### src/rtl/pci_bus_initiator.sv
`timescale 1ns/1ps
`default_nettype none
// +--------------------------------------------------------------------------+
// | pci_bus_initiator : PCI bus-master request/arbitration and burst engine  |
// | Revision 1.0                                                             |
// +--------------------------------------------------------------------------+
module pci_bus_initiator #(
  parameter int MAX_LEN        = 8,
  parameter int LAT_TIMER      = 16,
  parameter int DEVSEL_TIMEOUT = 5
) (
  input  logic        clk,
  input  logic        rst,
  input  logic        cmd_valid,
  output logic        cmd_ready,
  input  logic        cmd_write,
  input  logic [31:0] cmd_addr,
  input  logic [3:0]  cmd_len,
  input  logic [31:0] wr_data,
  output logic        wr_pop,
  output logic [31:0] rd_data,
  output logic        rd_valid,
  output logic        done,
  output logic [1:0]  status,
  output logic [3:0]  xfer_cnt,
  output logic        req,
  input  logic        GNT,
  input  logic        frame_in,
  input  logic        IRDY_in,
  output logic        frame_out,
  output logic        frame_oe,
  output logic        IRDY_out,
  output logic        IRDY_oe,
  output logic [31:0] ad_out,
  output logic        ad_oe,
  input  logic [31:0] ad_in,
  output logic [3:0]  cbe_out,
  input  logic        TRDY,
  input  logic        DEVSEL,
  input  logic        STOP
);

  typedef enum logic [2:0] {
    S_IDLE = 3'd0,
    S_REQ  = 3'd1,
    S_ADDR = 3'd2,
    S_DATA = 3'd3,
    S_LAST = 3'd4,
    S_TURN = 3'd5
  } state_t;

  localparam logic [1:0] ST_OK    = 2'b00;
  localparam logic [1:0] ST_STOP  = 2'b01;
  localparam logic [1:0] ST_ABORT = 2'b10;
  localparam logic [1:0] ST_LAT   = 2'b11;
  localparam logic [3:0] MAX_L    = 4'(MAX_LEN);
  localparam logic [7:0] LAT_LIM  = 8'(LAT_TIMER);
  localparam logic [8:0] DSEL_LIM = 9'(DEVSEL_TIMEOUT);

  state_t      state_q, state_d;
  logic        write_q;
  logic [31:0] addr_q;
  logic [3:0]  len_q;
  logic [3:0]  cnt_q, cnt_d;
  logic [7:0]  ph_q, ph_d;
  logic        dsel_ok_q, dsel_ok_d;
  logic [1:0]  res_q, res_d;
  logic [1:0]  status_q;
  logic [3:0]  xfer_q;
  logic        wr_pop_q, rd_valid_q;
  logic [31:0] rd_data_q;

  logic        xfer_done;
  logic        last_ph;
  logic        f_abort, f_stop, f_lat;
  logic [3:0]  remaining;

  assign remaining = len_q - cnt_q;
  assign last_ph   = (remaining <= 4'd1);
  // ph_q counts clocks elapsed since the start of the address phase
  assign f_abort   = !dsel_ok_q && DEVSEL && (({1'b0, ph_q} + 9'd1) >= DSEL_LIM);
  assign f_stop    = !STOP;
  assign f_lat     = (ph_q >= LAT_LIM) && GNT;

  always_comb begin
    state_d   = state_q;
    cnt_d     = cnt_q;
    ph_d      = ph_q;
    dsel_ok_d = dsel_ok_q;
    res_d     = res_q;
    xfer_done = 1'b0;
    cmd_ready = 1'b0;
    req       = 1'b1;
    frame_oe  = 1'b0;
    frame_out = 1'b1;
    IRDY_oe   = 1'b0;
    IRDY_out  = 1'b1;
    ad_oe     = 1'b0;
    ad_out    = 32'd0;
    cbe_out   = 4'b0000;
    done      = 1'b0;
    case (state_q)
      S_IDLE: begin
        cmd_ready = 1'b1;
        if (cmd_valid) begin
          state_d = S_REQ;
          cnt_d   = 4'd0;
          res_d   = ST_OK;
        end
      end
      S_REQ: begin
        req = 1'b0;
        if (!GNT && frame_in && IRDY_in) begin
          state_d = S_ADDR;
        end
      end
      S_ADDR: begin
        frame_oe  = 1'b1;
        frame_out = 1'b0;
        ad_oe     = 1'b1;
        ad_out    = addr_q;
        cbe_out   = write_q ? 4'b0111 : 4'b0110;
        ph_d      = 8'd1;
        dsel_ok_d = !DEVSEL;
        state_d   = S_DATA;
      end
      S_DATA: begin
        frame_oe  = 1'b1;
        frame_out = last_ph;
        IRDY_oe   = 1'b1;
        IRDY_out  = 1'b0;
        ad_oe     = write_q;
        ad_out    = write_q ? wr_data : 32'd0;
        if (ph_q != 8'hFF) ph_d = ph_q + 8'd1;
        if (!DEVSEL) dsel_ok_d = 1'b1;
        xfer_done = !TRDY && !f_abort;
        if (xfer_done) cnt_d = cnt_q + 4'd1;
        if (f_abort || f_stop || f_lat) begin
          res_d   = f_abort ? ST_ABORT : (f_stop ? ST_STOP : ST_LAT);
          state_d = last_ph ? S_TURN : S_LAST;
        end else if (xfer_done && last_ph) begin
          state_d = S_TURN;
        end
      end
      S_LAST: begin
        frame_oe = 1'b1;
        IRDY_oe  = 1'b1;
        IRDY_out = 1'b0;
        ad_oe    = write_q;
        ad_out   = write_q ? wr_data : 32'd0;
        if (res_q == ST_ABORT) begin
          state_d = S_TURN;
        end else if (!TRDY) begin
          xfer_done = 1'b1;
          cnt_d     = cnt_q + 4'd1;
          state_d   = S_TURN;
        end else if (!STOP) begin
          state_d = S_TURN;
        end
      end
      S_TURN: begin
        frame_oe = 1'b1;
        IRDY_oe  = 1'b1;
        done     = 1'b1;
        state_d  = S_IDLE;
      end
      default: state_d = S_IDLE;
    endcase
  end

  always_ff @(posedge clk) begin
    if (rst) begin
      state_q    <= S_IDLE;
      write_q    <= 1'b0;
      addr_q     <= 32'd0;
      len_q      <= 4'd1;
      cnt_q      <= 4'd0;
      ph_q       <= 8'd0;
      dsel_ok_q  <= 1'b0;
      res_q      <= ST_OK;
      status_q   <= ST_OK;
      xfer_q     <= 4'd0;
      wr_pop_q   <= 1'b0;
      rd_valid_q <= 1'b0;
      rd_data_q  <= 32'd0;
    end else begin
      state_q    <= state_d;
      cnt_q      <= cnt_d;
      ph_q       <= ph_d;
      dsel_ok_q  <= dsel_ok_d;
      res_q      <= res_d;
      wr_pop_q   <= xfer_done && write_q;
      rd_valid_q <= xfer_done && !write_q;
      if (xfer_done && !write_q) rd_data_q <= ad_in;
      if (state_q == S_IDLE && cmd_valid) begin
        write_q <= cmd_write;
        addr_q  <= cmd_addr;
        len_q   <= (cmd_len == 4'd0) ? 4'd1 : ((cmd_len > MAX_L) ? MAX_L : cmd_len);
      end
      if (state_d == S_TURN) begin
        status_q <= res_d;
        xfer_q   <= cnt_d;
      end
    end
  end

  assign wr_pop   = wr_pop_q;
  assign rd_valid = rd_valid_q;
  assign rd_data  = rd_data_q;
  assign status   = status_q;
  assign xfer_cnt = xfer_q;

endmodule
`default_nettype wire

### config.mk
export PLATFORM = asap7
export DESIGN_NAME = pci_bus_initiator
export DESIGN_NICKNAME = d
export VERILOG_FILES = /design/src/rtl/pci_bus_initiator.sv
export SDC_FILE = /design/constraint.sdc
export NUM_CORES = 1
export LEC_CHECK = 0
export BUFFER_PORTS_ARGS = -buffer_cell BUFx2_ASAP7_75t_R
export CAP_MARGIN = 5
export CORE_MARGIN = 3
export CORE_UTILIZATION = 48
export CORNER = TC
export CTS_BUF_LIST = BUFx2_ASAP7_75t_R
export DETAILED_ROUTE_END_ITERATION = 7
export PLACE_DENSITY = 0.8
export SLEW_MARGIN = 20
export SYNTH_ARGS = -nofsm -noshare
export SYNTH_HDL_FRONTEND = slang
export SYNTH_SLANG_ARGS = --single-unit
export TNS_END_PERCENT = 50
### constraint.sdc
# times in ps, capacitances in fF
create_clock -name clk -period 410 [get_ports clk]
set_input_delay 123 -clock clk [delete_from_list [all_inputs] [get_ports clk]]
set_output_delay 123 -clock clk [all_outputs]
set_load 1 [all_outputs]
==> key figures, run 1 <==
Timing
  • Period minus WS final: slightly below 500 ps
  • Final slew viol count: 0
  • Fmax: 2040 MHz
  • Unrepaired setup endpoints after global routing: true
  • Endpoints failing setup: 34
  • Hold Fails Final Rpt: 0
  • Worst max-slew margin expressed relative to the limit: slightly below 60%
  • Transition at the pin with the smallest max-transition slack: ~140 ps
  • Final sum of negative setup slack: -1088 ps
  • Period utilisation layout: 120%
  • Post-Route Skew: roughly 8.2 ps
  • Post-route setup slack: -81.2 ps

Floorplan
  • Die extent in x: between 15 and 20 um
  • Top-Level Pins: roughly 190
  • Number of rows created at floorplan: between 40 and 50
  • Die span in y: between 15 and 20 um
  • Initial standard-cell utilization of the core: roughly half
  • Floorplan Core Area: 140 sq um
  • Die area: around 330 sq um

Global route
  • Pin count of the biggest net entering global routing: between 60 and 70
  • Number of global-route vias before repair: approximately 5400
  • GR Overflow Total: 0
  • Wire length of the first global-routing pass: between 3000 and 4000 um
  • Global router's overall resource usage: 7.44%

Placed design
  • I/O Buffers: around 190
  • Final RePlAce weighted congestion: ~0.56
  • DP Worst Slack: roughly 0.34 ps
  • Placed cell areas: between 80 and 90 sq um
  • Hpwl dp: around 1600 um

CTS
  • Number of buffers on the longest clock path: 2
  • Clock buffer count from CTS: 9
  • Total of hold buffers inserted after clock tree synthesis: 0
  • CTS root buffer: BUFx2_ASAP7_75t_R
  • TritonCTS clock tree: done
  • Clock slew at reported path FFs: between 40 and 50 ps
  • Worst-skew pair later-pin latency: approximately 72 ps
  • Clock sink count: 95
  • H-tree lvl count: 3

Route
  • Pre-Repair DR Iteration Count: 4
  • Number of DRC markers after the initial detailed-route iteration: around 140
  • Routed vias: between 5000 and 6000
  • Detailed-route DRC error count: 0
  • WL M2: 697 um
  • Vias per Instance: 7.07
  • DRT Wirelength: between 2000 and 2500 um
  • WL M3: 837 um
  • WL M4: ~290 um
  • Detailed-route wire length per cell: approximately 2.5 um
  • Number of nets still failing antenna checks after routing: 0

Finish
  • Share of post-route cells with drive strength above 1: a little over half
  • Finished layout cell area: just under 90 sq um
  • Net total in the final layout: roughly 860
  • Area grow syn2layout: 25.2%
  • Commonest cells after routing, fill and taps aside: BUFx2_ASAP7_75t_R (166), DFFHQNx1_ASAP7_75t_R (95), INVx1_ASAP7_75t_R (91), OA211x2_ASAP7_75t_R (71), BUFx3_ASAP7_75t_R (60)
  • Leading cell type in the layout, fill and taps excluded: BUFx2_ASAP7_75t_R
  • Diodes inserted: 0

Critical path
  • Flop2flop setup slack: roughly 21 ps
  • Type of element capturing the critical path: output port
  • Crit path max-delay family: XOR/XNOR gates
  • Slowest-stage cell, CP: DFFHQNx1_ASAP7_75t_R
  • Worst Path Required: about 290 ps
  • Cell-by-cell listing of the critical path: INVx2 -> NAND2x1 -> FAx1 -> INVx1 -> FAx1 -> XNOR2x2 -> XNOR2x2 -> OR3x1 -> NAND2x1 -> BUFx3
  • CP Max Fanout: 2
  • Critical path start-end classification: reg2out
  • Worst path max stage delay: between 60 and 70 ps
  • Data arrival time of the worst path: ~370 ps
  • Critical path buffers and inverters: 3
  • Launching element type of the critical path: flop

Outcome
  • Status: finished with violations
  • Failing checks: setup timing

Power
  • Final Power: 0.532 mW
  • Standby leakage power: slightly below 90 nW
  • Peak supply drop: ~0.0028 V
  • Cell Pwr Density: approximately 6000 nW/um^2

Synthesis
  • Number of nets in the synthesized netlist: ~660
  • Most used flip-flop cell after synthesis: DFFHQNx1_ASAP7_75t_R
  • Total of flip-flops plus latches after synthesis: 95
  • Post-synthesis cell count: between 500 and 600
  • Share of the yosys chip area belonging to registers: 39.5%
  • Post-synthesis area per instance: 0.127 sq um
  • Synth cell types: 42
  • Post-Synthesis Cell Area: ~70 sq um
  • Synth async-reset ratio: 0%
  • Number of warnings printed during yosys synthesis: 1

Job
  • Max Cap Viol: 0

Worst hold path
  • Hold crit path type: reg2reg
[path summary, 6_finish.rpt]
check | from | to | cells after the start
hold / removal | ph_q[7]$_SDFFE_PP0P_ | ph_q[7]$_SDFFE_PP0P_ | 1
setup / recovery | cnt_q[0]$_SDFF_PP0_ | frame_out | 10
hold reg to reg | ph_q[7]$_SDFFE_PP0P_ | ph_q[7]$_SDFFE_PP0P_ | 1
setup reg to reg | cnt_q[0]$_SDFF_PP0_ | status[1]$_SDFFE_PP0P_ | 12
[layout make-up]
type | instances | area, sq um
clock buffer | 9 | 0.656
inverter | 97 | 4.33
tie | 1 | 0.0437
fill | 718 | 52.0
timing repair buffer | 223 | 17.6
sequential | 95 | 27.7
tap | 86 | 2.51
clock inverter | 7 | 0.773
multi-input combinational | 317 | 34.2
[power by group]
part,switching [mW],total (mW),internal (mW)
clock network,0.0975,0.128,0.0303
logic,0.0523,0.108,0.0559
registers,0.00600,0.296,0.290
[per-layer routing]
metal	track usage, %	part of all wire, %	up-vias
M1	-	-	2267
M2	14.4	33	3034
M3	12.6	40	442
M4	4.31	14	146
M5	5.82	13	6
M6	0	0	6
M7	0	0	-
[synth_stat cells (all sizes together), types with 3 or more instances]
cell type,number,area [sq um]
AND2,12,1.05
OA21,16,1.63
OR5,3,0.350
AO32,34,3.97
OR4,4,0.408
AND3,7,0.612
OR2,38,3.41
AND4,5,0.525
OAI21,4,0.467
INV,97,4.27
NAND2,46,4.08
AOI211,9,1.57
OR3,16,1.41
AO21,11,0.977
XNOR2,3,0.481
BUF,41,4.10
OA211,71,8.28
AOI21,4,0.467
NOR2,20,1.87
DFFHQN,95,27.7
[metrics by stage]
step                utilization [%]  instances  hold WS (ps)
floorplan                         -        551          59.9
global placement               60.1        803          63.3
detailed placement             60.1        803          64.4
CTS                            62.6        831          62.5
global route                   62.8        835          63.4
finish                         62.8        835          62.4
[worst reg2reg max path: cells and delay by family, from the launching register on]
kind            cells  stage delay (ps)
fa+ha+maj           2               48
flops               1               66
xor+xnor            2               71
compound gates      1               20
buf+inv             3               52
simple gates        4              114
[cells by family (layout without fill, tap and decap cells)]
logic type	Yosys count	after routing	synth area share [%]
AOI/OAI and AO/OA	157	157	26.6
and+or+nand+nor	154	154	20.4
DFF	95	95	39.5
xor gates and xnor gates	4	4	0.914
other	1	1	0.0623
adders and majority gates	2	2	0.582
buffers and inverters	138	336	11.9
[registers in the layout, summed over array words and instances, names as in the netlist, 2 cells and up]
| name | flops |
|---|---|
| addr_q | 32 |
| cnt_q | 4 |
| len_q | 4 |
| ph_q | 8 |
| rd_data | 32 |
| res_q | 2 |
| state_q | 3 |
| status | 2 |
| xfer_cnt | 4 |
[what timing repair did]
action,4_1_cts,5_1_grt
hold endpoints to repair,0,0
gates cloned,4,0
pin swaps,4,6
setup buffers,8,7
setup endpoints to repair,38,36
resized for setup,53,6
Note: power is estimated with default switching activity, not from simulation.
==> run 2: changes to the inputs <==
--- a/config.mk
+++ b/config.mk
@@ -13,6 +13,7 @@
 export CTS_BUF_LIST = BUFx2_ASAP7_75t_R
 export DETAILED_ROUTE_END_ITERATION = 7
 export PLACE_DENSITY = 0.8
+export SKIP_LAST_GASP = 1
 export SLEW_MARGIN = 20
 export SYNTH_ARGS = -nofsm -noshare
 export SYNTH_HDL_FRONTEND = slang
==> run 2 against run 1 <==
  * The run still ends with setup timing unresolved
  * Non-clock buffer count up 1
  * Clock power about the same
  * Via count up 0.63%
  * Clock-buffer cell count unchanged
  * Final area down 0.12%
  * Critical path depth unchanged
  * Cell count up 0.12%
  * Critical endpoint unchanged
==> key figures, run 2 (synthesized netlist as in run 1, its figures left out) <==
Timing
  • Worst max-slew margin expressed relative to the limit: 56.9% (-0.83 points)
  • Transition at the pin with the smallest max-transition slack: 138 ps (+2.65 ps)
  • Unrepaired setup endpoints after global routing: true
  • Post-route setup slack: -83.9 ps (-2.69 ps)
  • Endpoints failing setup: 35 (+2.9%)
  • Period minus WS final: 494 ps (+2.69 ps)
  • Final slew viol count: 0 (unchanged)
  • Hold Fails Final Rpt: 0 (unchanged)
  • Period utilisation layout: 120% (+0.66 points)
  • Fmax: 2020 MHz (-0.54%)
  • Final sum of negative setup slack: -1076 ps (+11.6 ps)
  • Post-Route Skew: 8.59 ps (+0.432 ps)

Power
  • Fraction of power spent switching nets: 29.3% (+0.049 points)
  • Final Power: 0.532 mW (about the same)
  • NetSw: 0.156 mW (+0.21%)
  • Cell Pwr Density: 6070 nW/um^2 (+0.16%)
  • Cell internal pwr: 0.376 mW (about the same)
  • Standby leakage power: 88.2 nW (-0.91%)
  • Peak supply drop: 0.00276 V (+0.17%)
  • Proportion of power drawn by flip-flops and latches: 55.6% (about the same)
  • Part of the power in the clock network: 24.1% (about the same)
  • Share of power burned in combinational logic: 20.3% (about the same)

Critical path
  • Slowest-stage cell, CP: DFFHQNx1_ASAP7_75t_R
  • Crit path max-delay family: XOR/XNOR gates
  • Startpoint of the worst register-to-register path: cnt_q[0]$_SDFF_PP0_
  • Flop2flop setup slack: 9 ps (-12 ps)
  • Worst Reg2Reg Path Length in Cells: 12 (unchanged)
  • Instance count on the critical path: 10 (unchanged)
  • Data arrival time of the worst path: 371 ps (+3 ps)
  • Worst Path Required: 287 ps (about the same)
  • Critical path buffers and inverters: 3 (unchanged)
  • Worst path max stage delay: 66 ps (about the same)
  • Critical path start-end classification: reg2out
  • Critical path launch point: cnt_q[0]$_SDFF_PP0_
  • Type of element capturing the critical path: output port
  • Critical path capture point: frame_out
  • CP Max Fanout: 2 (unchanged)
  • Cell-by-cell listing of the critical path: INVx2 -> NAND2x2 -> FAx1 -> INVx1 -> FAx1 -> XNOR2x2 -> XNOR2x2 -> OR3x1 -> NAND2x1 -> BUFx3
  • Capture point of the worst reg-to-reg path: xfer_cnt[2]$_SDFFE_PP0P_
  • Launching element type of the critical path: flop

CTS
  • TritonCTS clock tree: done
  • H-tree lvl count: 3 (unchanged)
  • CTS root buffer: BUFx2_ASAP7_75t_R
  • Clock sink count: 95 (unchanged)
  • Worst-skew pair later-pin latency: 72 ps (about the same)
  • Clock buffer count from CTS: 9 (unchanged)
  • Clock slew at reported path FFs: 48 ps (about the same)
  • Total of hold buffers inserted after clock tree synthesis: 0 (unchanged)
  • Number of buffers on the longest clock path: 2 (unchanged)

Route
  • Pre-Repair DR Iteration Count: 4 (unchanged)
  • Detailed-route DRC error count: 0 (unchanged)
  • DRT Wirelength: 2110 um (about the same)
  • Vias per Instance: 7.10 (+0.51%)
  • WL M4: 303 um (+3.4%)
  • Routed vias: 5938 (+0.63%)
  • Number of nets still failing antenna checks after routing: 0 (unchanged)
  • Detailed-route wire length per cell: 2.52 um (about the same)
  • Number of DRC markers after the initial detailed-route iteration: 127 (-12%)
  • WL M3: 832 um (-0.60%)
  • WL M2: 692 um (-0.72%)

Floorplan
  • Top-Level Pins: 194 (unchanged)
  • Die span in y: 18.1 um (unchanged)
  • Die extent in x: 18.1 um (unchanged)
  • Number of rows created at floorplan: 43 (unchanged)
  • Initial standard-cell utilization of the core: 50.2% (unchanged)
  • Die area: 327 sq um (unchanged)
  • Floorplan Core Area: 140 sq um (unchanged)

Global route
  • Wire length of the first global-routing pass: 3020 um (unchanged)
  • Number of global-route vias before repair: 5365 (+0.019%)
  • Pin count of the biggest net entering global routing: 66 (unchanged)
  • Global router's overall resource usage: 7.44% (about the same)
  • GR Overflow Total: 0 (unchanged)

Finish
  • Filler cells: 725 (+0.97%)
  • Area grow syn2layout: 25.0%
  • Leading cell type in the layout, fill and taps excluded: BUFx2_ASAP7_75t_R
  • Utilization after layout: 62.7% (-0.073 points)
  • Commonest cells after routing, fill and taps aside: BUFx2_ASAP7_75t_R (181), DFFHQNx1_ASAP7_75t_R (95), INVx1_ASAP7_75t_R (92), OA211x2_ASAP7_75t_R (71), BUFx3_ASAP7_75t_R (46)
  • Net total in the final layout: 857 (+0.12%)
  • Diodes inserted: 0 (unchanged)
  • Share of post-route cells with drive strength above 1: 53.3% (-0.071 points)
  • Finished layout cell area: 87.7 sq um (-0.12%)

Worst hold path
  • Startpoint of the tightest hold check path: ph_q[7]$_SDFFE_PP0P_
  • Hold crit path type: reg2reg

Placed design
  • DP Worst Slack: 0.344 ps (unchanged)
  • I/O Buffers: 192 (unchanged)
  • Hpwl dp: 1630 um (unchanged)
  • Placed cell areas: 84.0 sq um (unchanged)
  • Final RePlAce weighted congestion: 0.560 (unchanged)

Outcome
  • Failing checks: setup timing
  • Status: finished with violations

Job
  • Max Cap Viol: 0 (unchanged)
[run 2: changes by cell type in the layout (fill, tap and decap cells not counted)]
| cell | previous run | this run |
|---|---|---|
| NAND2x2_ASAP7_75t_R | 1 | 2 |
| NAND2x1_ASAP7_75t_R | 45 | 44 |
| AO21x1_ASAP7_75t_R | 9 | 10 |
| INVx2_ASAP7_75t_R | 7 | 6 |
| BUFx2_ASAP7_75t_R | 166 | 181 |
| BUFx3_ASAP7_75t_R | 60 | 46 |
| INVx1_ASAP7_75t_R | 91 | 92 |
| AO21x2_ASAP7_75t_R | 2 | 1 |
[run 2: power by group through the flow]
stage | logic [mW] | registers (mW) | clock network [mW]
final | 0.108 | 0.296 | 0.128
after global routing | 0.113 | 0.297 | 0.139
after detailed placement | 0.104 | 0.309 | 0
after global placement | 0.103 | 0.308 | 0
after floorplan | 0.0744 | 0.309 | 0
after CTS | 0.106 | 0.296 | 0.130
[run 2: how the worst min path moves through the flow]
stage	end	slack (ps)	cells past startpoint
6_report	ph_q[7]$_SDFFE_PP0P_	63	1
5_1_grt	dsel_ok_q$_SDFFE_PP0P_	63	3
4_1_cts	ph_q[7]$_SDFFE_PP0P_	63	1
3_5_place_dp	ph_q[7]$_SDFFE_PP0P_	64	1
3_3_place_gp	ph_q[7]$_SDFFE_PP0P_	63	1
2_1_floorplan	ph_q[7]$_SDFFE_PP0P_	60	1
[run 2: metal layers]
| layer | vias up | part of all wire, % | global-route usage [%] |
|---|---|---|---|
| M1 | 2269 | - | - |
| M2 | 3012 | 33 | 14.4 |
| M3 | 485 | 40 | 12.6 |
| M4 | 152 | 14 | 4.35 |
| M5 | 10 | 13 | 5.84 |
| M6 | 10 | 0 | 0 |
| M7 | - | 0 | 0 |
[run 2: final cells by class]
type | instances | area, sq um | share of cell area, %
Clock inverter | 7 | 0.773 | 0.881
Clock buffer | 9 | 0.656 | 0.748
Timing Repair Buffer | 224 | 17.4 | 19.9
Tie cell | 1 | 0.0437 | 0.0499
Sequential cell | 95 | 27.7 | 31.6
Inverter | 97 | 4.32 | 4.92
Tap cell | 86 | 2.51 | 2.86
Multi-Input combinational cell | 317 | 34.3 | 39.1
[run 2: stage by stage]
step,hold WS (ps),instances
after floorplan,59.9,551
after global placement,63.3,803
after detailed placement,64.4,803
after CTS,63.1,831
after global routing,63.3,836
final,63.1,836
[run 2: worst register-to-register path: cells and delay by family (launching register included)]
| kind | cells | stage delay (ps) |
|---|---|---|
| fa+ha+maj | 2 | 49 |
| compound gates | 2 | 72 |
| xor+xnor | 2 | 70 |
| simple gates | 3 | 75 |
| buf+inv | 3 | 55 |
| flops | 1 | 66 |
[run 2: repair_timing]
item,4_1_cts,5_1_grt
setup buffers,8,9
gates cloned,4,0
pin swaps,2,9
setup endpoints to repair,38,38
resized for setup,31,14
==> run 3: changes to the inputs <==
--- a/config.mk
+++ b/config.mk
@@ -12,7 +12,7 @@
 export CORNER = TC
 export CTS_BUF_LIST = BUFx2_ASAP7_75t_R
 export DETAILED_ROUTE_END_ITERATION = 7
-export PLACE_DENSITY = 0.8
+export PLACE_DENSITY = 0.84
 export SKIP_LAST_GASP = 1
 export SLEW_MARGIN = 20
 export SYNTH_ARGS = -nofsm -noshare
==> run 3 against run 2 <==
  * The flow still finishes with violations (setup timing)
  * Via count barely moved
  * Global-route usage fell by 0.21 points
  * Maximum frequency rose by 0.38%
  * Total power fell by 1.1%
  * Routed wire length fell by 1.6%
  * Non-clock buffer count fell by 4
  * Hold slack improved by 1.0 ps
  * Utilization fell by 0.43 points
  * Sequential power barely moved
  * Sequential cell count did not move
  * Critical path depth did not move
==> key figures, run 3 (synthesized netlist as in run 1, its figures left out) <==
Timing
  • Period utilisation layout: 120% (-0.45 points)
  • Hold Fails Final Rpt: 0 (unchanged)
  • Post-Route Skew: 7.19 ps (-1.39 ps)
  • Final slew viol count: 0 (unchanged)
  • Transition at the pin with the smallest max-transition slack: 121 ps (-16.8 ps)
  • Endpoints failing setup: 37 (+5.7%)
  • Post-route setup slack: -82.0 ps (+1.85 ps)
  • Fmax: 2030 MHz (+0.38%)
  • Worst max-slew margin expressed relative to the limit: 62.2% (+5.2 points)
  • Unrepaired setup endpoints after global routing: true
  • Period minus WS final: 492 ps (-1.85 ps)

Floorplan
  • Number of rows created at floorplan: 43 (unchanged)
  • Die extent in x: 18.1 um (unchanged)
  • Die area: 327 sq um (unchanged)
  • Floorplan Core Area: 140 sq um (unchanged)
  • Top-Level Pins: 194 (unchanged)
  • Initial standard-cell utilization of the core: 50.2% (unchanged)
  • Die span in y: 18.1 um (unchanged)

CTS
  • CTS root buffer: BUFx2_ASAP7_75t_R
  • Worst-skew pair later-pin latency: 70 ps (-3 ps)
  • Clock buffer count from CTS: 9 (unchanged)
  • Clock sink count: 95 (unchanged)
  • TritonCTS clock tree: done
  • Clock slew at reported path FFs: 46 ps (-2 ps)
  • Number of buffers on the longest clock path: 2 (unchanged)
  • H-tree lvl count: 3 (unchanged)

Critical path
  • Type of element capturing the critical path: output port
  • Launching element type of the critical path: flop
  • Startpoint of the worst register-to-register path: state_q[0]$_SDFF_PP0_
  • Slowest-stage cell, CP: DFFHQNx1_ASAP7_75t_R
  • Worst Path Required: 287 ps (about the same)
  • CP Max Fanout: 2 (unchanged)
  • Cell-by-cell listing of the critical path: INVx2 -> NAND2x1 -> FAx1 -> INVx1 -> FAx1 -> XNOR2x2 -> XNOR2x2 -> OR3x1 -> NAND2x1 -> BUFx2
  • Flop2flop setup slack: 3 ps (-7 ps)
  • Critical path buffers and inverters: 3 (unchanged)
  • Crit path max-delay family: XOR/XNOR gates
  • Worst path max stage delay: 66 ps (about the same)
  • Capture point of the worst reg-to-reg path: rd_data[28]$_SDFFE_PP0P_
  • Critical path launch point: cnt_q[0]$_SDFF_PP0_
  • Instance count on the critical path: 10 (unchanged)
  • Data arrival time of the worst path: 369 ps (-2 ps)
  • Critical path start-end classification: reg2out
  • Worst Reg2Reg Path Length in Cells: 7 (-5)
  • Critical path capture point: frame_out

Power
  • Peak supply drop: 0.00275 V (-0.47%)
  • Fraction of power spent switching nets: 28.9% (-0.45 points)
  • NetSw: 0.152 mW (-2.6%)
  • Cell Pwr Density: 6040 nW/um^2 (-0.44%)
  • Standby leakage power: 87.1 nW (-1.2%)
  • Proportion of power drawn by flip-flops and latches: 56.3% (+0.7 points)
  • Part of the power in the clock network: 23.4% (-0.7 points)
  • Cell internal pwr: 0.374 mW (-0.49%)
  • Share of power burned in combinational logic: 20.3% (about the same)

Finish
  • Utilization after layout: 62.3% (-0.43 points)
  • Commonest cells after routing, fill and taps aside: BUFx2_ASAP7_75t_R (198), DFFHQNx1_ASAP7_75t_R (95), INVx1_ASAP7_75t_R (93), OA211x2_ASAP7_75t_R (71), NAND2x1_ASAP7_75t_R (45)
  • Net total in the final layout: 853 (-0.47%)
  • Leading cell type in the layout, fill and taps excluded: BUFx2_ASAP7_75t_R
  • Filler cells: 729 (+0.55%)
  • Area grow syn2layout: 24.2%
  • Count of non-filler cells in the finished layout: 832 (-0.48%)
  • Diodes inserted: 0 (unchanged)
  • Share of post-route cells with drive strength above 1: 52.8% (-0.52 points)

Placed design
  • Final RePlAce weighted congestion: 0.559 (about the same)
  • Placed Cells: 802 (-0.12%)
  • I/O Buffers: 192 (unchanged)
  • Hpwl dp: 1620 um (-0.72%)

Job
  • Max Cap Viol: 0 (unchanged)

Worst hold path
  • Startpoint of the tightest hold check path: ph_q[7]$_SDFFE_PP0P_
  • Hold crit path type: reg2reg

Global route
  • GR Overflow Total: 0 (unchanged)
  • Wire length of the first global-routing pass: 2980 um (-1.6%)
  • Global router's overall resource usage: 7.23% (-0.21 points)
  • Number of global-route vias before repair: 5500 (+2.5%)
  • Pin count of the biggest net entering global routing: 66 (unchanged)

Route
  • Number of nets still failing antenna checks after routing: 0 (unchanged)
  • Detailed-route wire length per cell: 2.49 um (-1.1%)
  • Vias per Instance: 7.14 (+0.50%)
  • Routed vias: 5939 (+0.017%)
  • Detailed-route DRC error count: 0 (unchanged)
  • DRT Wirelength: 2070 um (-1.6%)
  • Pre-Repair DR Iteration Count: 4 (unchanged)
  • Number of DRC markers after the initial detailed-route iteration: 177 (+39%)

Outcome
  • Failing checks: setup timing
  • Status: finished with violations
==> run 3: how the worst min path moves through the flow <==
| stage | slack (ps) | depth (start not counted) | endpoint |
|---|---|---|---|
| after floorplan | 60 | 1 | ph_q[7]$_SDFFE_PP0P_ |
| after global placement | 63 | 1 | ph_q[7]$_SDFFE_PP0P_ |
| after detailed placement | 64 | 1 | ph_q[7]$_SDFFE_PP0P_ |
| after CTS | 63 | 1 | ph_q[7]$_SDFFE_PP0P_ |
| after global routing | 65 | 1 | ph_q[7]$_SDFFE_PP0P_ |
| final | 64 | 1 | ph_q[7]$_SDFFE_PP0P_ |
==> run 3: final cells by class <==
type                            count  area, sq um  area share (%)
Clock buffer                        9        0.656           0.753
Tap cell                           86         2.51            2.88
Inverter                           97         4.30            4.94
Timing Repair Buffer              220         17.1            19.6
Clock inverter                      7        0.510           0.586
Tie cell                            1       0.0437          0.0502
Sequential cell                    95         27.7            31.8
Multi-Input combinational cell    317         34.3            39.4
==> run 3: per-layer routing <==
layer	routed length [um]	up-vias	global-route usage, %
M7	0	-	0
M6	0	4	0
M5	252	6	5.47
M4	305	151	3.85
M3	837	514	12.6
M2	678	3003	14.0
M1	-	2261	-
==> run 3: power by group through the flow <==
stage	clock (mW)	combinational, mW	sequential [mW]
after detailed placement	0	0.104	0.309
after global routing	0.134	0.112	0.297
after global placement	0	0.102	0.309
after floorplan	0	0.0744	0.309
final	0.123	0.107	0.296
after CTS	0.126	0.105	0.296
==> run 3: through the flow <==
stage | setup slack (ps) | cell area (sq um) | hold slack (ps) | power [mW] | TNS, ps
2_1_floorplan | 3.52 | 70.2 | 59.9 | 0.383 | 0
3_3_place_gp | -2.69 | 83.9 | 62.9 | 0.411 | -2.69
3_5_place_dp | -5.10 | 83.9 | 64.0 | 0.412 | -5.10
4_1_cts | -88.4 | 86.3 | 62.8 | 0.527 | -1334
5_1_grt | -101 | 87.1 | 65.1 | 0.543 | -1897
6_report | -82.0 | 87.1 | 64.1 | 0.526 | -1319
==> run 3: what timing repair did <==
item | in CTS | in global routing
pin swaps | 1 | 1
gates cloned | 3 | 1
setup buffers | 6 | 4
resized for setup | 12 | 10
hold buffers | 0 | 0
setup endpoints to repair | 37 | 37
